`config.mk`:
```
export PLATFORM = asap7
export DESIGN_NAME = line_clear_ctrl
export DESIGN_NICKNAME = d
export VERILOG_FILES = /design/src/rtl/line_clear_ctrl.sv
export SDC_FILE = /design/constraint.sdc
export NUM_CORES = 1
export LEC_CHECK = 0
export BUFFER_PORTS_ARGS = -buffer_cell BUFx2_ASAP7_75t_R
export CAP_MARGIN = 20
export CORE_ASPECT_RATIO = 0.7
export CORE_MARGIN = 3
export CORE_UTILIZATION = 55
export CORNER = BC
export CTS_BUF_LIST = BUFx2_ASAP7_75t_R
export DETAILED_ROUTE_END_ITERATION = 10
export PLACE_DENSITY = 0.87
export SLEW_MARGIN = 0
export SYNTH_ARGS = -nofsm -noshare
export SYNTH_HDL_FRONTEND = slang
export SYNTH_SLANG_ARGS = --single-unit
```
`constraint.sdc`:
```
# times in ps, capacitances in fF
create_clock -name clk -period 440 [get_ports clk]
set_clock_uncertainty 5 [all_clocks]
set_input_delay 132 -clock clk [delete_from_list [all_inputs] [get_ports clk]]
set_output_delay 132 -clock clk [all_outputs]
set_load 5 [all_outputs]
```
`src/rtl/line_clear_ctrl.sv`:
```
// Line-clear sequencer for the 20x10 playfield store: drops full rows, compacts the rest downward, zero-fills the top.
// Optional LINE_CLEAR_SCORE_EN adds a saturating score accumulator output.
module line_clear_ctrl #(
    parameter int ROWS   = 20,
    parameter int COLS   = 10,
    parameter int CELL_W = 3,
    parameter int RW     = $clog2(ROWS)
) (
    input  logic                   clk,
    input  logic                   reset_n,
    input  logic                   start,
    output logic                   busy,
    output logic                   done,
    output logic [RW-1:0]          lines_cleared,
    output logic [RW-1:0]          rd_row,
    input  logic [COLS*CELL_W-1:0] rd_data,
    output logic                   wr_en,
    output logic [RW-1:0]          wr_row,
    output logic [COLS*CELL_W-1:0] wr_data
`ifdef LINE_CLEAR_SCORE_EN
    ,
    output logic [19:0]            score
`endif
);

    typedef enum logic [2:0] {IDLE, RD, EVAL, FILL, DONE} state_t;

    localparam logic [RW-1:0] LAST = RW'(ROWS - 1);

    state_t        state, state_n;
    logic [RW-1:0] src, dst, cnt, cnt_nxt;
    logic          full;

    always_comb begin
        full = 1'b1;
        for (int c = 0; c < COLS; c++)
            if (rd_data[c*CELL_W +: CELL_W] == '0) full = 1'b0;
    end

    assign cnt_nxt = cnt + RW'(full);

    // Write port is a Moore output of EVAL/FILL; rd_data feeds straight through on a move.
    always_comb begin
        state_n = state;
        wr_en   = 1'b0;
        wr_row  = '0;
        wr_data = '0;
        case (state)
            IDLE: if (start) state_n = RD;
            RD:   state_n = EVAL;
            EVAL: begin
                if (!full && src != dst) begin
                    wr_en   = 1'b1;
                    wr_row  = dst;
                    wr_data = rd_data;
                end
                if (src == '0) state_n = (cnt_nxt != '0) ? FILL : DONE;
                else           state_n = RD;
            end
            FILL: begin
                wr_en  = 1'b1;
                wr_row = dst;
                if (dst == '0) state_n = DONE;
            end
            DONE:    state_n = IDLE;
            default: state_n = IDLE;
        endcase
    end

`ifdef LINE_CLEAR_SCORE_EN
    logic [19:0] score_inc;
    logic [20:0] score_sum;

    always_comb begin
        case (cnt)
            RW'(0):  score_inc = 20'd0;
            RW'(1):  score_inc = 20'd40;
            RW'(2):  score_inc = 20'd100;
            RW'(3):  score_inc = 20'd300;
            default: score_inc = 20'd1200;
        endcase
    end

    assign score_sum = {1'b0, score} + {1'b0, score_inc};

    always_ff @(posedge clk or negedge reset_n) begin
        if (!reset_n)
            score <= '0;
        else if (state == DONE)
            score <= score_sum[20] ? 20'hFFFFF : score_sum[19:0];
    end
`endif

    always_ff @(posedge clk or negedge reset_n) begin
        if (!reset_n) begin
            state         <= IDLE;
            busy          <= 1'b0;
            done          <= 1'b0;
            lines_cleared <= '0;
            rd_row        <= '0;
            src           <= LAST;
            dst           <= LAST;
            cnt           <= '0;
        end else begin
            state <= state_n;
            busy  <= (state_n != IDLE);
            done  <= (state_n == DONE);
            case (state)
                IDLE: if (start) begin
                    src    <= LAST;
                    dst    <= LAST;
                    cnt    <= '0;
                    rd_row <= LAST;
                end
                EVAL: begin
                    cnt <= cnt_nxt;
                    if (!full) dst <= dst - 1'b1;
                    if (src != '0) begin
                        src    <= src - 1'b1;
                        rd_row <= src - 1'b1;
                    end
                end
                FILL:    if (dst != '0) dst <= dst - 1'b1;
                DONE:    lines_cleared <= cnt;
                default: ;
            endcase
        end
    end

endmodule

```
==> results of run 1 <==
[sequential cells by signal (all words and copies together) (netlist names)]
name           count
busy               1
cnt                5
done               1
dst                5
lines_cleared      5
rd_row             5
src                3
state              2
[cell usage in the layout (no fill, tap or decap), types with 2 or more instances in the layout]
cell type / count
AND2x2: 5
AND2x4: 4
AND3x1: 41
AND4x1: 5
AO21x1: 8
AOI21x1: 6
BUFx2: 83
DFFASRHQNx1: 27
INVx1: 23
INVx3: 2
NAND2x1: 7
NAND2x2: 3
NOR2x1: 8
OA211x2: 7
OA21x2: 14
OA33x2: 5
OAI21x1: 6
OR2x2: 2
OR3x1: 8
OR5x1: 3
TIEHIx1: 27
XOR2x2: 6
[how the worst max path moves through the flow]
stage | to | slack [ps] | cells after the start
floorplan | wr_data[0] | 47 | 5
global placement | wr_data[24] | 25 | 7
detailed placement | wr_data[24] | 23 | 7
CTS | wr_row[4] | 21 | 7
global route | wr_row[0] | 13 | 7
finish | wr_data[11] | 19 | 7
[layer usage]
| metal | vias to the layer above | wire (um) | track usage (%) |
|---|---|---|---|
| M4 | 64 | 101 | 2.582 |
| M6 | 0 | 0 | 0 |
| M2 | 1269 | 237 | 9.941 |
| M7 | - | 0 | 0 |
| M5 | 0 | 88 | 3.203 |
| M3 | 202 | 368 | 10.13 |
| M1 | 945 | - | - |
[where the power goes]
group | leakage [nW] | internal, mW | switching (mW)
sequential | 3.10 | 0.138 | 0.0527
combinational | 17.4 | 0.221 | 0.269
clock | 0.196 | 0.0110 | 0.0288
total | 20.7 | 0.370 | 0.351
[logic make-up (layout without fill, tap and decap cells)]
family	after synthesis	count (layout)
AND/OR/NAND/NOR	91	91
AO/OA/AOI/OAI	53	53
buffers and inverters	41	112
flip-flops	27	27
XOR/XNOR	7	7
other	1	27
[Yosys cell counts, drive strengths merged (2+ instances only)]
cell	count	area [um2]
AO21	8	0.6998
OR3	9	0.8311
OAI21	6	0.6998
OR2	2	0.1750
OA33	5	0.7290
AND2	9	1.021
NAND2	10	1.050
AND4	6	0.6269
OA211	7	0.8165
XOR2	6	0.9623
BUF	15	1.225
AOI21	6	0.6998
OR5	3	0.3499
INV	26	1.210
NOR2	8	0.6998
OA21	14	1.429
AND3	42	3.689
DFFASRHQN	27	10.24
[layout make-up]
| type | instances | share of cell area, % |
|---|---|---|
| inverters | 26 | 3.337 |
| clock inverters | 1 | 0.2413 |
| flip-flops and latches | 27 | 28.23 |
| tie cells | 27 | 3.257 |
| multi-input cells | 151 | 44.23 |
| clock buffers | 3 | 0.6031 |
| well taps | 42 | 3.378 |
| repair buffers | 82 | 16.73 |
[worst max-delay path: stages]
cell     delay (ps)
BUFx2            12
OA33x2           30
AND2x2           23
NAND2x2          15
BUFx6f           21
AND3x1           22
BUFx2            20
==> flow_metrics.tcl, run 1 <==
set metrics [dict create \
    status "finished, final reports clean" \
    hold_end "rd_row[1]" \
    cp-end-kind "output port" \
    nNetsFinal 351 \
    grt.overflow.total 0 \
    clock.fmax_mhz 2373 \
    cts-root-buf "BUFx2" \
    maxSlewHeadroom_pct 69.47 \
    cts_tree "done" \
    cp_max_fo 33 \
    p_per_area_mw_per_mm2 19870 \
    grt_use_total_pct 5.264 \
    rr_endpoint "dst[1]" \
    synthArstFlopShare_pct 100.0 \
    dr.pass1.iters 3 \
    finalSetupViolCount 0 \
    cts_buffers 3 \
    synth_comb_area_leader "simple AND/OR/NAND/NOR gates" \
    hold_depth 1 \
    io_buffers 80 \
    netlist_area_um2 28.75 \
    clk_latency_ps 38 \
    cap_violations 0 \
    hold_buffers 0 \
    synth_compound_area_share_pct 21.75 \
    hp-class "reg2reg" \
    cts_htree_levels 1 \
    maxSlewViolCount 0 \
    hp-start "rd_row[1]" \
    instances_no_fill 359 \
    finalWirelength_um 796 \
    antenna_left 0 \
    grt_pass1_vias 2237 \
    drive_gt1_share_pct 44.79 \
    power.total_mw 0.7206 \
    placed_area_um2 35.95 \
    diodes 0 \
    drc_errors 0 \
    grt_max_degree 34 \
    criticalPathCategory "in2out" \
    cts_setup_buffers 0 \
    nFillCells 282 \
    period_minus_slack_ps 421.5 \
    stdcell_area_um2 36.26 \
    reg2reg_depth 4 \
    hold_violations 0 \
    worst_slack_ps 18.52 \
    ios 81 \
    synthCells 220 \
    p_leak_nw 20.69 \
    synth.distinct_cells 38 \
    area_growth_pct 26.11 \
    clkTransAtPathRegs_ps 33 \
    synth_xor_area_share_pct 3.905 \
    tns_ps 0 \
    dieHeight_um 12.05 \
    gp_congestion 0.5796 \
    hold_ws_ps 33.35 \
    dieArea_um2 176.4 \
    placementRows 21 \
    synthSimpleGateAreaFrac_pct 30.12 \
    grt_pass1_wl_mm 1.209 \
    wl_per_cell_um 2.217 \
    synth_seq_cells 27 \
    reg2reg_from "done" \
    hpwl_um 676.7 \
    clock-sinks 27 \
    peakVddDrop_uv 6514 \
    ctsResizeCount 0 \
    placed_cells 355 \
    drt-initial-drc-count 86 \
    register_area_um2 10.24 \
    num_vias 2480 \
    coreArea_um2 48.68 \
    cts_max_path_buffers 2 \
    worstMarginPinSlew_ps 97.71 \
    ys_seq_area_share_pct 35.60 \
    yosys.area_share.adder_pct 0 \
    dp_slack_ps 22.86 \
    ys_warn_count 1 \
    multi_input_area_um2 16.04 \
    ys.flop_type "DFFASRHQNx1" \
    crit_required_ps 303 \
    start_util_pct 59.06 \
    start_kind "input port" \
    grt_setup_unrepaired "no" \
    finalCritPeriodShare_pct 95.79 \
    vias_per_cell 6.908 \
    crit_start "rd_data[11]" \
    reg2reg_slack_ps 224 \
    die_w_um 14.64 \
    syn_area_per_cell_um2 0.1307 \
    fin_util_pct 74.48 \
    cp.arrival_ps 284 \
]
Power figures use the tool's default switching activity.
==> run 2: changes to the inputs <==
- RECOVER_POWER: default -> 100
==> flow_metrics.tcl, run 2 (synthesized netlist as in run 1, its figures left out) <==
set metrics [dict create \
    finalWirelength_um 796 \
    diodes 0 \
    grt_setup_unrepaired "no" \
    grt_max_degree 34 \
    die_w_um 14.64 \
    coreArea_um2 48.68 \
    finalSetupViolCount 0 \
    final_common_cell "BUFx2" \
    p_leak_nw 20.27 \
    m2Wirelength_um 236 \
    clkTransAtPathRegs_ps 33 \
    tns_ps 0 \
    cp-end-kind "output port" \
    grt_pass1_vias 2237 \
    top_layer "M5" \
    cap_violations 0 \
    hp-class "reg2reg" \
    wl_m4_um 103 \
    ios 81 \
    drt-initial-drc-count 81 \
    maxSlewViolCount 0 \
    nNetsFinal 351 \
    cts_max_path_buffers 2 \
    hold_violations 0 \
    dr.pass1.iters 3 \
    drc_errors 0 \
    cp.arrival_ps 291 \
    cts_htree_levels 1 \
    dieHeight_um 12.05 \
    grt_use_total_pct 5.264 \
    start_util_pct 59.06 \
    clk_latency_ps 38 \
    cts_tree "done" \
    ctsResizeCount 0 \
    crit_required_ps 303 \
    clock-sinks 27 \
    p_per_area_mw_per_mm2 19700 \
    cts-root-buf "BUFx2" \
    grt_pass1_wl_mm 1.209 \
    status "finished, final reports clean" \
    cts_setup_buffers 0 \
    finalCritPeriodShare_pct 97.23 \
    cts_buffers 3 \
    peakVddDrop_uv 6448 \
    fin_util_pct 73.94 \
    maxSlewHeadroom_pct 69.46 \
    worstMarginPinSlew_ps 97.71 \
    num_vias 2470 \
    start_kind "input port" \
    multi_input_area_um2 15.79 \
    hpwl_um 676.7 \
    clock.fmax_mhz 2337 \
    dieArea_um2 176.4 \
    route.m3.wl_um 367 \
    criticalPathCategory "in2out" \
    period_minus_slack_ps 427.8 \
    grt.overflow.total 0 \
    register_area_um2 10.24 \
    most-common-layout-cells "BUFx2 (84), AND3x1 (42), DFFASRHQNx1 (27), TIEHIx1 (27), INVx1 (23)" \
    placementRows 21 \
    cp_max_fo 33 \
    hold_ws_ps 33.35 \
    area_growth_pct 25.20 \
    antenna_left 0 \
    gp_congestion 0.5796 \
    drive_gt1_share_pct 44.48 \
    hold_buffers 0 \
    vias_per_cell 6.880 \
    wl_per_cell_um 2.217 \
    io_buffers 80 \
    nFillCells 287 \
]
run 2: per-stage QoR:
| step | worst slack [ps] | instance area, um2 | power [mW] | cells |
|---|---|---|---|---|
| 3_3_place_gp | 25.17 | 35.95 | 0.6826 | 355 |
| 2_1_floorplan | 46.77 | 29.89 | 0.5996 | 246 |
| 4_1_cts | 20.53 | 36.26 | 0.7253 | 359 |
| 5_1_grt | 8.509 | 36.00 | 0.7349 | 359 |
| 6_report | 12.19 | 36.00 | 0.7093 | 359 |
| 3_5_place_dp | 22.86 | 35.95 | 0.6857 | 355 |
run 2: worst max-delay path, stage by stage:
cell and delay (ps):
BUFx2 12, OA33x2 31, AND3x1 26, NAND2x2 17, BUFx6f 22, AND3x1 21
BUFx2 20
run 2: metal layers:
metal	vias up	global-route usage, %
M4	64	2.582
M5	0	3.203
M7	-	0
M3	213	10.13
M1	945	-
M6	0	0
M2	1248	9.941
run 2: worst paths after layout:
kind,cells after the start,slack (ps),end,start
setup / recovery,7,12,wr_data[11],rd_data[28]
hold / removal,1,33,rd_row[1],rd_row[1]
setup reg to reg,5,217,dst[4],done
hold reg to reg,1,33,rd_row[1],rd_row[1]
max in group asynchronous,1,283,dst[4],reset_n
min in group asynchronous,1,93,cnt[0],reset_n
run 2: where the power goes:
part	total [mW]	switching [mW]	leakage, nW	internal (mW)
registers	0.191	0.0527	3.10	0.138
logic	0.479	0.266	17.0	0.213
clock network	0.0398	0.0288	0.196	0.0110
run 2: area by class of cell:
type                    count  share of cell area, %
multi-input cells         151                  43.86
flip-flops and latches     27                  28.43
repair buffers             82                  16.81
well taps                  42                  3.402
inverters                  26                  3.362
tie cells                  27                  3.281
clock buffers               3                 0.6075
clock inverters             1                 0.2430
